===== src/rtl/ahb_lite_arbiter_pkg.sv =====
// Shared constants and FSM state type for the two-requester AHB-Lite arbiter.
// Only NONSEQ single-word transfers are ever issued.
package ahb_lite_pkg;

  localparam logic [1:0] HTRANS_IDLE   = 2'b00;
  localparam logic [1:0] HTRANS_NONSEQ = 2'b10;
  localparam logic [2:0] HSIZE_WORD    = 3'b010;
  localparam logic [2:0] HBURST_SINGLE = 3'b000;

  typedef enum logic [1:0] {
    ST_IDLE = 2'd0,
    ST_ADDR = 2'd1,
    ST_DATA = 2'd2
  } state_t;

endpackage


===== src/rtl/ahb_lite_arbiter_if.sv =====
// Bundles both requester handshakes and the AHB-Lite master signals.
// The arbiter uses the master modport; requesters and slave fabric use slave.
interface ahb_lite_arbiter_if #(
  parameter int ADDR_W = 8,
  parameter int DATA_W = 32
);

  logic              req0_valid;
  logic              req0_write;
  logic [ADDR_W-1:0] req0_addr;
  logic [DATA_W-1:0] req0_wdata;
  logic              req0_ready;
  logic              req0_done;
  logic [DATA_W-1:0] req0_rdata;

  logic              req1_valid;
  logic              req1_write;
  logic [ADDR_W-1:0] req1_addr;
  logic [DATA_W-1:0] req1_wdata;
  logic              req1_ready;
  logic              req1_done;
  logic [DATA_W-1:0] req1_rdata;

  logic [ADDR_W-1:0] HADDR;
  logic [1:0]        HTRANS;
  logic              HWRITE;
  logic [2:0]        HSIZE;
  logic [2:0]        HBURST;
  logic [DATA_W-1:0] HWDATA;
  logic [DATA_W-1:0] HRDATA;
  logic              HREADY;

  modport master (
    input  req0_valid, req0_write, req0_addr, req0_wdata,
    output req0_ready, req0_done, req0_rdata,
    input  req1_valid, req1_write, req1_addr, req1_wdata,
    output req1_ready, req1_done, req1_rdata,
    output HADDR, HTRANS, HWRITE, HSIZE, HBURST, HWDATA,
    input  HRDATA, HREADY
  );

  modport slave (
    output req0_valid, req0_write, req0_addr, req0_wdata,
    input  req0_ready, req0_done, req0_rdata,
    output req1_valid, req1_write, req1_addr, req1_wdata,
    input  req1_ready, req1_done, req1_rdata,
    input  HADDR, HTRANS, HWRITE, HSIZE, HBURST, HWDATA,
    output HRDATA, HREADY
  );

endinterface


===== src/rtl/ahb_lite_arbiter_rr_arbiter_2.sv =====
// Combinational two-way round-robin grant: on a tie the requester that was
// not granted last wins. Grant is one-hot and only asserted when enabled.
module rr_arbiter_2 (
  input  logic       i_valid0,
  input  logic       i_valid1,
  input  logic       i_last_grant,
  input  logic       i_enable,
  output logic [1:0] o_grant
);

  always_comb begin
    o_grant = 2'b00;
    if (i_enable) begin
      if (i_valid0 && (!i_valid1 || i_last_grant)) begin
        o_grant = 2'b01;
      end else if (i_valid1) begin
        o_grant = 2'b10;
      end
    end
  end

endmodule


===== src/rtl/ahb_lite_arbiter.sv =====
// Shares one AHB-Lite master port between two single-word requesters,
// running non-overlapping address and data phases with HREADY wait states.
module ahb_lite_arbiter
  import ahb_lite_pkg::*;
#(
  parameter int ADDR_W = 8,
  parameter int DATA_W = 32
) (
  input logic          HCLK,
  input logic          HRESETn,
  ahb_lite_arbiter_if.master bus
);

  state_t            r_state;
  state_t            w_next_state;
  logic              r_last_grant;
  logic              r_owner;
  logic              r_write;
  logic [ADDR_W-1:0] r_addr;
  logic [DATA_W-1:0] r_wdata;
  logic              r_done0;
  logic              r_done1;
  logic [DATA_W-1:0] r_rdata0;
  logic [DATA_W-1:0] r_rdata1;

  logic              w_slot;
  logic              w_complete;
  logic              w_accept;
  logic [1:0]        w_grant;

  // Gating with HRESETn keeps ready low while reset is held, since ready is combinational.
  assign w_slot     = HRESETn && ((r_state == ST_IDLE) || ((r_state == ST_DATA) && bus.HREADY));
  assign w_complete = (r_state == ST_DATA) && bus.HREADY;
  assign w_accept   = |w_grant;

  rr_arbiter_2 u_rr_arbiter (
    .i_valid0     (bus.req0_valid),
    .i_valid1     (bus.req1_valid),
    .i_last_grant (r_last_grant),
    .i_enable     (w_slot),
    .o_grant      (w_grant)
  );

  always_ff @(posedge HCLK or negedge HRESETn) begin
    if (!HRESETn) begin
      r_state <= ST_IDLE;
    end else begin
      r_state <= w_next_state;
    end
  end

  always_comb begin
    w_next_state = r_state;
    case (r_state)
      ST_IDLE: if (w_accept) w_next_state = ST_ADDR;
      ST_ADDR: if (bus.HREADY) w_next_state = ST_DATA;
      ST_DATA: if (bus.HREADY) w_next_state = w_accept ? ST_ADDR : ST_IDLE;
      default: w_next_state = ST_IDLE;
    endcase
  end

  // Capture registers change only on acceptance, so HADDR/HWRITE hold between transfers.
  always_ff @(posedge HCLK or negedge HRESETn) begin
    if (!HRESETn) begin
      r_last_grant <= 1'b1;
      r_owner      <= 1'b0;
      r_write      <= 1'b0;
      r_addr       <= '0;
      r_wdata      <= '0;
    end else if (w_accept) begin
      r_last_grant <= w_grant[1];
      r_owner      <= w_grant[1];
      r_write      <= w_grant[1] ? bus.req1_write : bus.req0_write;
      r_addr       <= w_grant[1] ? bus.req1_addr  : bus.req0_addr;
      r_wdata      <= w_grant[1] ? bus.req1_wdata : bus.req0_wdata;
    end
  end

  always_ff @(posedge HCLK or negedge HRESETn) begin
    if (!HRESETn) begin
      r_done0  <= 1'b0;
      r_done1  <= 1'b0;
      r_rdata0 <= '0;
      r_rdata1 <= '0;
    end else begin
      r_done0 <= w_complete && !r_owner;
      r_done1 <= w_complete && r_owner;
      if (w_complete && !r_write) begin
        if (r_owner) r_rdata1 <= bus.HRDATA;
        else         r_rdata0 <= bus.HRDATA;
      end
    end
  end

  assign bus.HTRANS = (r_state == ST_ADDR) ? HTRANS_NONSEQ : HTRANS_IDLE;
  assign bus.HADDR  = r_addr;
  assign bus.HWRITE = r_write;
  assign bus.HWDATA = ((r_state == ST_DATA) && r_write) ? r_wdata : '0;
  assign bus.HSIZE  = HSIZE_WORD;
  assign bus.HBURST = HBURST_SINGLE;

  assign bus.req0_ready = w_grant[0];
  assign bus.req1_ready = w_grant[1];
  assign bus.req0_done  = r_done0;
  assign bus.req1_done  = r_done1;
  assign bus.req0_rdata = r_rdata0;
  assign bus.req1_rdata = r_rdata1;

endmodule


===== src/flat_wrapper.sv =====
// flat-port wrapper written by rule: the top's interface ports become plain ports
module ahb_lite_arbiter_flat import ahb_lite_pkg::*;
#(
  parameter int ADDR_W = 8,
  parameter int DATA_W = 32
)
  (HCLK, HRESETn, bus_req0_valid, bus_req0_write, bus_req0_addr, bus_req0_wdata, bus_req0_ready, bus_req0_done, bus_req0_rdata, bus_req1_valid, bus_req1_write, bus_req1_addr, bus_req1_wdata, bus_req1_ready, bus_req1_done, bus_req1_rdata, bus_HADDR, bus_HTRANS, bus_HWRITE, bus_HSIZE, bus_HBURST, bus_HWDATA, bus_HRDATA, bus_HREADY);
  ahb_lite_arbiter_if #(.ADDR_W(ADDR_W), .DATA_W(DATA_W)) bus_i ();
  input logic HCLK;
  input logic HRESETn;
  input wire logic [$bits(bus_i.req0_valid)-1:0] bus_req0_valid;
  input wire logic [$bits(bus_i.req0_write)-1:0] bus_req0_write;
  input wire logic [$bits(bus_i.req0_addr)-1:0] bus_req0_addr;
  input wire logic [$bits(bus_i.req0_wdata)-1:0] bus_req0_wdata;
  output wire logic [$bits(bus_i.req0_ready)-1:0] bus_req0_ready;
  output wire logic [$bits(bus_i.req0_done)-1:0] bus_req0_done;
  output wire logic [$bits(bus_i.req0_rdata)-1:0] bus_req0_rdata;
  input wire logic [$bits(bus_i.req1_valid)-1:0] bus_req1_valid;
  input wire logic [$bits(bus_i.req1_write)-1:0] bus_req1_write;
  input wire logic [$bits(bus_i.req1_addr)-1:0] bus_req1_addr;
  input wire logic [$bits(bus_i.req1_wdata)-1:0] bus_req1_wdata;
  output wire logic [$bits(bus_i.req1_ready)-1:0] bus_req1_ready;
  output wire logic [$bits(bus_i.req1_done)-1:0] bus_req1_done;
  output wire logic [$bits(bus_i.req1_rdata)-1:0] bus_req1_rdata;
  output wire logic [$bits(bus_i.HADDR)-1:0] bus_HADDR;
  output wire logic [$bits(bus_i.HTRANS)-1:0] bus_HTRANS;
  output wire logic [$bits(bus_i.HWRITE)-1:0] bus_HWRITE;
  output wire logic [$bits(bus_i.HSIZE)-1:0] bus_HSIZE;
  output wire logic [$bits(bus_i.HBURST)-1:0] bus_HBURST;
  output wire logic [$bits(bus_i.HWDATA)-1:0] bus_HWDATA;
  input wire logic [$bits(bus_i.HRDATA)-1:0] bus_HRDATA;
  input wire logic [$bits(bus_i.HREADY)-1:0] bus_HREADY;
  assign bus_i.req0_valid = bus_req0_valid;
  assign bus_i.req0_write = bus_req0_write;
  assign bus_i.req0_addr = bus_req0_addr;
  assign bus_i.req0_wdata = bus_req0_wdata;
  assign bus_req0_ready = bus_i.req0_ready;
  assign bus_req0_done = bus_i.req0_done;
  assign bus_req0_rdata = bus_i.req0_rdata;
  assign bus_i.req1_valid = bus_req1_valid;
  assign bus_i.req1_write = bus_req1_write;
  assign bus_i.req1_addr = bus_req1_addr;
  assign bus_i.req1_wdata = bus_req1_wdata;
  assign bus_req1_ready = bus_i.req1_ready;
  assign bus_req1_done = bus_i.req1_done;
  assign bus_req1_rdata = bus_i.req1_rdata;
  assign bus_HADDR = bus_i.HADDR;
  assign bus_HTRANS = bus_i.HTRANS;
  assign bus_HWRITE = bus_i.HWRITE;
  assign bus_HSIZE = bus_i.HSIZE;
  assign bus_HBURST = bus_i.HBURST;
  assign bus_HWDATA = bus_i.HWDATA;
  assign bus_i.HRDATA = bus_HRDATA;
  assign bus_i.HREADY = bus_HREADY;
  ahb_lite_arbiter #(.ADDR_W(ADDR_W), .DATA_W(DATA_W)) u_core (.HCLK(HCLK), .HRESETn(HRESETn), .bus(bus_i));
endmodule

===== config.mk =====
export PLATFORM = ihp-sg13g2
export DESIGN_NAME = ahb_lite_arbiter_flat
export DESIGN_NICKNAME = d
export VERILOG_FILES = /design/src/rtl/ahb_lite_arbiter_pkg.sv /design/src/rtl/ahb_lite_arbiter_if.sv /design/src/rtl/ahb_lite_arbiter_rr_arbiter_2.sv /design/src/rtl/ahb_lite_arbiter.sv /design/src/flat_wrapper.sv
export SDC_FILE = /design/constraint.sdc
export NUM_CORES = 1
export LEC_CHECK = 0
export BUFFER_PORTS_ARGS = -buffer_cell sg13g2_buf_2
export CORE_AREA = 18 18 154 157
export DETAILED_ROUTE_END_ITERATION = 8
export DIE_AREA = 0 0 172 175
export PLACE_DENSITY = 0.79
export SYNTH_ARGS = -nofsm -noshare
export SYNTH_HDL_FRONTEND = slang
export SYNTH_SLANG_ARGS = --single-unit
export TNS_END_PERCENT = 20

===== constraint.sdc =====
create_clock -name HCLK -period 1.44 [get_ports HCLK]
set_input_delay 0.288 -clock HCLK [delete_from_list [all_inputs] [get_ports HCLK]]
set_output_delay 0.288 -clock HCLK [all_outputs]
set_load 0.01 [all_outputs]

==> results of run 1 <==
-- critical path, stage by stage, from the launching register on --
cell      delay [ns]
dfrbpq_2        0.19
nor2b_2         0.10
and2_2          0.20
buf_2           0.13
and2_1          0.09
buf_2           0.09
-- through the flow --
step           instances  setup WS [ns]  utilization
2_1_floorplan        425          0.392            -
3_3_place_gp         676          0.155        0.605
3_5_place_dp         676         0.0916        0.605
4_1_cts              697       -0.00989        0.629
5_1_grt              697        -0.0780        0.632
6_report             697         0.0159        0.632
-- worst max-delay path by stage --
stage	start	endpoint	slack, ns	depth (start not counted)
after detailed placement	HRESETn	u_core.r_wdata[10]	0.09	7
after global placement	HRESETn	u_core.r_wdata[6]	0.16	7
final	u_core.r_state[1]	bus_HWDATA[3]	0.02	5
after global routing	u_core.r_state[1]	bus_HWDATA[24]	-0.08	5
after floorplan	bus_req0_valid	bus_req0_ready	0.39	4
after CTS	u_core.r_state[1]	bus_HWDATA[5]	-0.01	5
-- timing repair --
| action | 4_1_cts | 5_1_grt |
|---|---|---|
| gates cloned | 0 | 0 |
| endpoints found under the setup margin | 31 | 34 |
| resized for setup | 6 | 10 |
| pin swaps | 0 | 3 |
| hold endpoints to repair | 0 | 0 |
| setup buffers | 3 | 0 |
-- state kept, by name, indices dropped and copies added (netlist names) --
| register | cells |
|---|---|
| u_core.bus.req0_done | 1 |
| u_core.r_wdata | 32 |
| u_core.r_owner | 1 |
| u_core.bus.req1_rdata | 32 |
| u_core.bus.HWRITE | 1 |
| u_core.r_state | 2 |
| u_core.r_last_grant | 1 |
| u_core.bus.HADDR | 8 |
| u_core.bus.req0_rdata | 32 |
| u_core.bus.req1_done | 1 |
-- cells in the final DEF (no fill, tap or decap) --
master    synthesis  layout
a21oi_1           2       2
nand2_2           1       1
buf_4             0       4
a22oi_1          41      41
buf_1            21      42
a21o_1            1       1
nand2b_1          3       2
nor3_2            1       1
dfrbpq_2          0       1
and2_2            0       1
inv_1            25      26
and3_1            1       1
mux2_2            3       3
buf_8             7      22
nand2_1          40      40
nand2b_2          0       1
buf_2             9     240
nor4_2            1       2
nor2b_2           2       2
o21ai_1          22      22
nor2b_1           3       3
nor2_1            4       4
nand3b_1         22      22
and2_1           34      33
tiehi             1       1
tielo             1       6
mux2_1           62      62
or3_1             1       1
dfrbpq_1        111     110
-- power by group through the flow --
stage	Sequential [W]	Combinational, W	Clock [W]
after floorplan	0.00668	0.00115	0
after global placement	0.00660	0.00252	0
after detailed placement	0.00663	0.00260	0
after CTS	0.00659	0.00264	0.00156
after global routing	0.00670	0.00287	0.00166
final	0.00658	0.00264	0.00153
-- cells by family (layout without fill, tap and decap cells) --
group                  count (synthesis)  after routing  synth area share
buffers and inverters                 62            334            0.0600
other                                  2              7           0.00163
flip-flops                           111            111             0.610
multiplexers                          65             65             0.133
AND/OR/NAND/NOR                      114            114             0.120
AO/OA/AOI/OAI                         66             66            0.0757
-- area by class of cell --
| type | instances | area (um^2) | area share |
|---|---|---|---|
| multi-input combinational | 245 | 2950 | 0.254 |
| clock buffer | 17 | 392 | 0.0337 |
| sequential | 111 | 5440 | 0.467 |
| clock inverter | 1 | 5.44 | 0.000468 |
| timing repair buffer | 291 | 2670 | 0.229 |
| tie | 7 | 50.8 | 0.00436 |
| inverter | 25 | 136 | 0.0117 |
-- metal layers --
layer	wire length, um	track usage	vias to the layer above
Metal4	259	0	0
Metal5	0	0	-
Metal1	-	-	2072
Metal3	10200	0.158	53
Metal2	10400	0.214	1904
-- cell usage after synthesis --
library cell / n
and3_1: 1
nor2b_1: 3
nand3b_1: 22
nor2_1: 4
nor3_2: 1
a22oi_1: 41
tielo: 1
mux2_1: 62
buf_8: 7
buf_2: 9
buf_1: 21
or3_1: 1
nand2_2: 1
nor2b_2: 2
a21o_1: 1
mux2_2: 3
o21ai_1: 22
nand2b_1: 3
inv_1: 25
tiehi: 1
dfrbpq_1: 111
a21oi_1: 2
nand2_1: 40
and2_1: 34
nor4_2: 1
nor4_1: 1
==> results by group, run 1 <==
Run status
  – Status: complete, but fails checks
  – Failing checks: fanout limit

Setup path
  – Internal reg-to-reg setup slack: roughly 0.19 ns
  – Worst-case reg-to-reg path depth: 6
  – Kind of critical path: reg -> out
  – Arrival @ worst endpoint: 1.14 ns
  – Req. time, crit path: between 1 and 1.5 ns
  – CP Launch Type: flip-flop
  – R2r endpoint: u_core.bus.req1_rdata[29]
  – FF-to-FF Start: u_core.r_state[1]
  – Critical Path Fanout Max: 6
  – Crit. End Element: primary output

Routing
  – Vias per Instance: a little under 6
  – Routed WL: between 20000 and 25000 um
  – Initial DRC count: approximately 190
  – Final ANT Viol Nets: 0
  – Vias: ~4000
  – # DRC: 0
  – Drt first pass iters: 7
  – Drt wl/cell: about 30 um

Worst hold path
  – Worst hold start: bus_req0_write
  – Hold Crit Class: in -> reg
  – Hold Crit Depth: 3
  – Hold EP: u_core.bus.HWRITE

Cells and area
  – Fill cell count: 874
  – Final non-filler cell area: 11600 um^2
  – Antenna diode instance count: 0
  – Area Growth Syn to Fin: 30.5%
  – Final net count: 817
  – Layout cell share with drive strength beyond 1: 0.399

Place
  – Hpwl dp: between 15000 and 20000 um
  – Port Buffers: about 230
  – Placed cell area: roughly 11000 um^2
  – Final GP Congestion: 0.612

Floorplan
  – IO Count: ~240
  – Number of core rows: 36
  – Chip width: approximately 170 um
  – Core area: between 15000 and 20000 um^2
  – Well tap count: 0
  – Initial Utilization: 0.484
  – Total die area: around 30000 um^2
  – Die Y: 175 um

CTS
  – Num CTS Buffers: 17
  – Sink Count: 111
  – Root Driver: buf_4
  – Hold buffers post-CTS: 0
  – Clock Tree Buf Depth: 2
  – Worst skew pair latency: 0.34 ns
  – CTS tree: done
  – H-tree levels: 4
  – Clock-pin slew of the registers on the worst-case setup and hold paths: ~0.040 ns

Power and ir drop
  – Int Pwr: between 0.008 and 0.009 W
  – Leakage: 516 nW
  – NetSw: approximately 0.0024 W
  – Pwr dens: approximately 900 nW/um^2
  – Max VDD drop: 7.72 mV
  – Comb power frac: 0.245
  – Switching Share: 0.223
  – Reg power frac: 0.612
  – Clock share of power: 0.143
  – PnR Total Power: 0.0108 W

Yosys
  – Synth warn: 1
  – Seq cells post-synth: around 110
  – Post-synth top area share: 0.610
  – Register area share after synthesis: 0.610
  – Synthesized area per cell: about 21 um^2
  – Post-synth top area cell: dfrbpq_1
  – Syn Inst Count: 420
  – Post-synthesis cell area: approximately 9000 um^2
  – Post-synthesis cell type count: 26
  – Synth area leaders: dfrbpq_1, mux2_1, a22oi_1

Global route
  – All-Layer GR Usage: 0.0919
  – Global-route wire length before repair: 31300 um
  – Initial antenna violation count: 0
  – Vias in the first global route: between 4000 and 5000
  – Global route total overflow: 0
  – Pin count of the biggest net entering global routing: 17

Timing
  – Setup tns final: 0 ns
  – Slew Limit Fails: 0
  – Post-route clock skew: between 0.007 and 0.008 ns
  – RSZ-0062 raised after global routing: yes
  – Final hold viol count: 0
  – Slew Limit Headroom: 0.903
  – Worst-margin pin slew: 0.243 ns
  – Minimum clock period: between 1 and 1.5 ns
  – Final Cycle Share: 0.989
  – Final setup fails: 0
  – Fmax: around 0.7 GHz
  – Worst hold margin: 0.135 ns
  – Max-fanout violation count: 1

Job
  – Max capacitance violation total: 0
Power figures use the tool's default switching activity.
==> run 2, diff against run 1 <==
--- a/config.mk
+++ b/config.mk
@@ -6,10 +6,13 @@
 export NUM_CORES = 1
 export LEC_CHECK = 0
 export BUFFER_PORTS_ARGS = -buffer_cell sg13g2_buf_2
-export CORE_AREA = 18 18 154 157
+export CELL_PAD_IN_SITES_DETAIL_PLACEMENT = 0
+export CELL_PAD_IN_SITES_GLOBAL_PLACEMENT = 1
+export CORE_AREA = 18 18 173 176
 export DETAILED_ROUTE_END_ITERATION = 8
-export DIE_AREA = 0 0 172 175
-export PLACE_DENSITY = 0.79
+export DIE_AREA = 0 0 191 194
+export PLACE_DENSITY = 0.77
+export RECOVER_POWER = 50
 export SYNTH_ARGS = -nofsm -noshare
 export SYNTH_HDL_FRONTEND = slang
 export SYNTH_SLANG_ARGS = --single-unit
==> run 2 against run 1 <==
Against the previous run: first-iteration DRC count fell by 25%; worst hold slack improved by 0.052 ns; sequential share of layout area decreased by 1.4 points; count of clock-buffer cells in the layout stayed put; clock power rose by 64%; total power increased by 8.0%; combinational power fell by 5%; largest power group unchanged; the run still ends with fanout limit unresolved; non-clock buffer count up 6.
==> results by group, run 2 (synthesis gave the netlist of run 1 again) <==
Timing
  – Post-route clock skew: 0.00472 ns (-0.00275 ns)
  – Max-fanout violation count: 1 (unchanged)
  – Final setup fails: 0 (unchanged)
  – Slew Limit Headroom: 0.899 (-0.00393)
  – Worst hold margin: 0.187 ns (+0.0520 ns)
  – Minimum clock period: 1.36 ns (-0.0650 ns)
  – RSZ-0062 raised after global routing: no
  – Worst-margin pin slew: 0.253 ns (+0.00984 ns)
  – Final hold viol count: 0 (unchanged)
  – Final Cycle Share: 0.944 (-0.0451)
  – Fmax: 0.736 GHz (+4.8%)
  – Slew Limit Fails: 0 (unchanged)

Power and ir drop
  – Pwr dens: 966 nW/um^2 (+4.6%)
  – Leakage: 837 nW (+62%)
  – Max VDD drop: 10.9 mV (+41%)

Routing
  – # DRC: 0 (unchanged)
  – Vias per Instance: 5.56 (-3.8%)
  – Drt wl/cell: 30.7 um (+2.9%)
  – Drt first pass iters: 4 (-3)
  – Vias: 3910 (-3.0%)
  – Routed WL: 21600 um (+3.8%)
  – Final ANT Viol Nets: 0 (unchanged)
  – Initial DRC count: 141 (-25%)

CTS
  – CTS tree: done
  – Root Driver: buf_8
  – Worst skew pair latency: 0.29 ns (-0.05 ns)
  – Clock-pin slew of the registers on the worst-case setup and hold paths: 0.03 ns (about the same)
  – Clock Tree Buf Depth: 2 (unchanged)
  – Sink Count: 111 (unchanged)
  – H-tree levels: 4 (unchanged)
  – Hold buffers post-CTS: 0 (unchanged)
  – Num CTS Buffers: 17 (unchanged)

Job
  – Max capacitance violation total: 0 (unchanged)

Global route
  – Initial antenna violation count: 0 (unchanged)
  – Global-route wire length before repair: 32300 um (+3.1%)
  – Global route total overflow: 0 (unchanged)
  – All-Layer GR Usage: 0.0781 (-0.0138)
  – Pin count of the biggest net entering global routing: 17 (unchanged)
  – Vias in the first global route: 4403 (-0.38%)

Cells and area
  – Commonest non-fill, non-tap cell in the layout: buf_2
  – Layout cell share with drive strength beyond 1: 0.303 (-0.0959)
  – Highest-count cells in the layout ignoring fill and taps: buf_2, buf_1, dfrbpq_1, mux2_1
  – Antenna diode instance count: 0 (unchanged)
  – Final net count: 823 (+0.73%)
  – Final core area utilization: 0.502 (-0.131)
  – Final non-filler cell area: 12000 um^2 (+3.2%)
  – Non-filler instance count after layout: 703 (+0.86%)
  – Area Growth Syn to Fin: 34.7%

Setup path
  – Internal reg-to-reg setup slack: 0.18 ns (about the same)
  – Kind of critical path: reg -> out
  – Arrival @ worst endpoint: 1.07 ns (-0.07 ns)
  – Req. time, crit path: 1.15 ns (about the same)
  – Crit. End Element: primary output
  – Critical Path Fanout Max: 7 (+1)
  – CP Launch Type: flip-flop

Floorplan
  – IO Count: 236 (unchanged)
  – Total die area: 37100 um^2 (+23%)
  – Die Y: 194 um (+11%)
  – Initial Utilization: 0.372 (-0.112)
  – Number of core rows: 41 (+14%)
  – Core area: 24000 um^2 (+30%)
  – Chip width: 191 um (+11%)
  – Well tap count: 0 (unchanged)

Run status
  – Failing checks: fanout limit
  – Status: complete, but fails checks

Place
  – Placed cell area: 11300 um^2 (+1.5%)
  – Hpwl dp: 18100 um (+3.9%)
  – Port Buffers: 228 (unchanged)
  – Final GP Congestion: 0.605 (-1.1%)
  – Dpl cells: 684 (+1.2%)

Worst hold path
  – Hold Crit Class: in -> reg
==> run 2: cell count changes in the layout (fill, tap and decap cells not counted) <==
cell / before / now
buf_1: 42 / 113
buf_16: 0 / 16
buf_2: 240 / 167
buf_4: 4 / 6
buf_8: 22 / 12
dfrbpq_1: 110 / 109
dfrbpq_2: 1 / 2
nand2_1: 40 / 41
nand2_2: 1 / 0
==> run 2: stage by stage <==
stage | setup WS (ns) | TNS (ns) | total power, W
4_1_cts | -0.00254 | -0.00254 | 0.0119
6_report | 0.0809 | 0 | 0.0116
3_5_place_dp | 0.105 | 0 | 0.00931
3_3_place_gp | 0.136 | 0 | 0.00923
5_1_grt | 0.00226 | 0 | 0.0121
2_1_floorplan | 0.392 | 0 | 0.00784
==> run 2: per-layer routing <==
metal   vias up  track usage  wire length, um
Metal1     2086            -                -
Metal2     1798        0.175            10400
Metal3       26        0.140            11000
Metal4        0            0              139
Metal5        -            0                0
==> run 2: layout make-up <==
cell class / count / area (um^2)
repair buffers: 297 / 2680
tie cells: 7 / 50.8
flip-flops and latches: 111 / 5440
inverters: 25 / 136
clock inverters: 1 / 5.44
clock buffers: 17 / 749
fillers: 1359 / 11900
multi-input cells: 245 / 2950
==> run 2: final timing paths <==
check,startpoint,end,cells after the start
min,bus_req0_addr[2],u_core.bus.HADDR[2],3
max,u_core.r_state[1],bus_HWDATA[4],6
min reg2reg,u_core.r_wdata[10],u_core.r_wdata[10],2
max reg2reg,u_core.r_state[1],u_core.bus.req1_rdata[5],6
max in group asynchronous,HRESETn,u_core.bus.req0_rdata[27],5
min in group asynchronous,HRESETn,u_core.r_wdata[23],2
==> run 2: critical path: stages, from the launching register on <==
cell	delay (ns)
dfrbpq_2	0.19
nor2b_2	0.10
and2_2	0.14
buf_8	0.09
buf_2	0.09
and2_1	0.10
buf_2	0.09
==> run 2: timing repair <==
item | 4_1_cts | 5_1_grt
cloned | 0 | 0
setup endpoints to repair | 21 | 24
resized for setup | 6 | 10
setup buffers | 1 | 0
==> run 2: power breakdown <==
group	internal, W	switching, W
Clock	0.00166	0.000849
Sequential	0.00610	0.000472
Combinational	0.00130	0.00122
==> run 3, diff against run 2 <==
--- a/config.mk
+++ b/config.mk
@@ -8,9 +8,9 @@
 export BUFFER_PORTS_ARGS = -buffer_cell sg13g2_buf_2
 export CELL_PAD_IN_SITES_DETAIL_PLACEMENT = 0
 export CELL_PAD_IN_SITES_GLOBAL_PLACEMENT = 1
-export CORE_AREA = 18 18 173 176
+export CORE_AREA = 30 30 185 188
 export DETAILED_ROUTE_END_ITERATION = 8
-export DIE_AREA = 0 0 191 194
+export DIE_AREA = 0 0 215 218
 export PLACE_DENSITY = 0.77
 export RECOVER_POWER = 50
 export SYNTH_ARGS = -nofsm -noshare
==> run 3 against run 2 <==
Against the previous run: the run still ends with fanout limit unresolved; clock power barely moved; total power barely moved; maximum frequency fell by 2.5%; routed wire length rose by 14%; sequential power barely moved; clock skew barely moved; highest routed layer unchanged.
==> results by group, run 3 (synthesis gave the netlist of run 1 again) <==
Run status
  – Status: complete, but fails checks
  – Failing checks: fanout limit

Global route
  – Global route total overflow: 0 (unchanged)
  – Initial antenna violation count: 0 (unchanged)
  – Global-route wire length before repair: 34700 um (+7.7%)
  – Vias in the first global route: 4385 (-0.41%)
  – All-Layer GR Usage: 0.0683 (-0.00976)
  – Pin count of the biggest net entering global routing: 17 (unchanged)

Floorplan
  – Number of core rows: 41 (unchanged)
  – Well tap count: 0 (unchanged)
  – Core area: 24000 um^2 (unchanged)
  – Die Y: 218 um (+12%)
  – Initial Utilization: 0.372 (unchanged)
  – Total die area: 46900 um^2 (+26%)
  – IO Count: 236 (unchanged)
  – Chip width: 215 um (+13%)

Power and ir drop
  – Leakage: 837 nW (about the same)
  – Max VDD drop: 8.91 mV (-18%)
  – Pwr dens: 974 nW/um^2 (+0.84%)

Place
  – Hpwl dp: 20800 um (+15%)
  – Final GP Congestion: 0.621 (+2.6%)
  – Pre-CTS setup slack: 0.0710 ns (-0.0343 ns)
  – Port Buffers: 228 (unchanged)

Routing
  – Vias: 3958 (+1.2%)
  – Drt first pass iters: 4 (unchanged)
  – Initial DRC count: 127 (-9.9%)
  – Routed WL: 24500 um (+14%)
  – Vias per Instance: 5.67 (+2.0%)
  – Final ANT Viol Nets: 0 (unchanged)
  – Drt wl/cell: 35.2 um (+14%)
  – # DRC: 0 (unchanged)

CTS
  – Clock-pin slew of the registers on the worst-case setup and hold paths: 0.03 ns (about the same)
  – Worst skew pair latency: 0.29 ns (about the same)
  – Clock Tree Buf Depth: 2 (unchanged)
  – Root Driver: buf_8
  – CTS tree: done
  – H-tree levels: 4 (unchanged)
  – Num CTS Buffers: 17 (unchanged)
  – Hold buffers post-CTS: 0 (unchanged)
  – Sink Count: 111 (unchanged)

Timing
  – Slew Limit Headroom: 0.887 (-0.0118)
  – Post-route clock skew: 0.00436 ns (-0.000368 ns)
  – Slew Limit Fails: 0 (unchanged)
  – RSZ-0062 raised after global routing: yes
  – Worst hold margin: 0.182 ns (-0.00521 ns)
  – Fmax: 0.717 GHz (-2.5%)
  – Final hold viol count: 0 (unchanged)
  – Final setup fails: 0 (unchanged)
  – Minimum clock period: 1.39 ns (+0.0347 ns)
  – Worst-margin pin slew: 0.282 ns (+0.0295 ns)
  – Final Cycle Share: 0.968 (+0.0241)
  – Setup tns final: 0 ns (unchanged)
  – Max-fanout violation count: 1 (unchanged)
  – Setup slack after layout: 0.0462 ns (-0.0347 ns)

Cells and area
  – Register Area: 5440 um^2 (about the same)
  – Layout cell share with drive strength beyond 1: 0.282 (-0.0208)
  – Fill cell count: 1377 (+1.3%)
  – Area of the multi-input gates: 2940 um^2 (-0.18%)
  – Antenna diode instance count: 0 (unchanged)
  – Highest-count cells in the layout ignoring fill and taps: buf_2, buf_1, dfrbpq_1, mux2_1
  – Final net count: 818 (-0.61%)
  – Commonest non-fill, non-tap cell in the layout: buf_2
  – Area Growth Syn to Fin: 33.6%

Setup path
  – Crit. End Element: primary output
  – Kind of critical path: reg -> out
  – CP Launch Type: flip-flop
  – Arrival @ worst endpoint: 1.11 ns (+0.04 ns)
  – Critical Path Fanout Max: 6 (-1)
  – Req. time, crit path: 1.15 ns (about the same)

Worst hold path
  – Hold Crit Class: in -> reg

Job
  – Max capacitance violation total: 0 (unchanged)
[run 3: changes by cell type in the layout (fill, tap and decap cells not counted)]
cell and change:
buf_1 +9, buf_2 -9, buf_4 -5, dfrbpq_1 +1, dfrbpq_2 -1, nand2b_1 +1, nand2b_2 -1
[run 3: cell type report]
class / count / area share
Multi-Input combinational cell: 245 / 0.247
Sequential cell: 111 / 0.456
Tie cell: 7 / 0.00426
Clock buffer: 17 / 0.0629
Timing Repair Buffer: 292 / 0.218
Inverter: 25 / 0.0114
Clock inverter: 1 / 0.000457
[run 3: path summary, 6_finish.rpt]
check	cells after the start	startpoint	to	slack (ns)
min in group asynchronous	2	HRESETn	u_core.r_wdata[14]	0.43
worst max-delay path	6	u_core.r_state[1]	bus_HWDATA[19]	0.05
worst min-delay path	3	bus_req0_wdata[10]	u_core.r_wdata[10]	0.18
worst max register to register	6	u_core.r_state[1]	u_core.bus.req1_rdata[22]	0.14
worst min register to register	2	u_core.r_wdata[19]	u_core.r_wdata[19]	0.29
max in group asynchronous	5	HRESETn	u_core.bus.req0_rdata[0]	0.37
[run 3: metrics by stage]
step            util  instance area, um^2  total power (W)  instances
2_1_floorplan      -                 8960          0.00784        425
3_3_place_gp   0.469                11200          0.00929        676
3_5_place_dp   0.469                11200          0.00936        676
4_1_cts        0.502                12000           0.0119        697
5_1_grt        0.498                11900           0.0121        698
6_report       0.498                11900           0.0116        698
[run 3: repair_timing]
action | 4_1_cts | 5_1_grt
gates resized for setup | 3 | 4
setup endpoints to repair | 30 | 26
setup buffers | 3 | 1
[run 3: report_power, final]
| group | switching [W] | internal [W] |
|---|---|---|
| clock | 0.000837 | 0.00166 |
| sequential | 0.000467 | 0.00610 |
| combinational | 0.00129 | 0.00125 |
| total | 0.00260 | 0.00902 |
[run 3: critical path: stages (launching register included)]
cell and delay (ns):
dfrbpq_2 0.19, nor2b_2 0.11, and2_2 0.15, buf_8 0.10, buf_2 0.08, and2_1 0.11
buf_8 0.08
[run 3: layer usage]
layer	vias to the layer above	wire length (um)	track usage
Metal1	2076	-	-
Metal2	1844	11500	0.148
Metal3	38	12800	0.126
Metal4	0	228	0.000553
Metal5	-	0	0
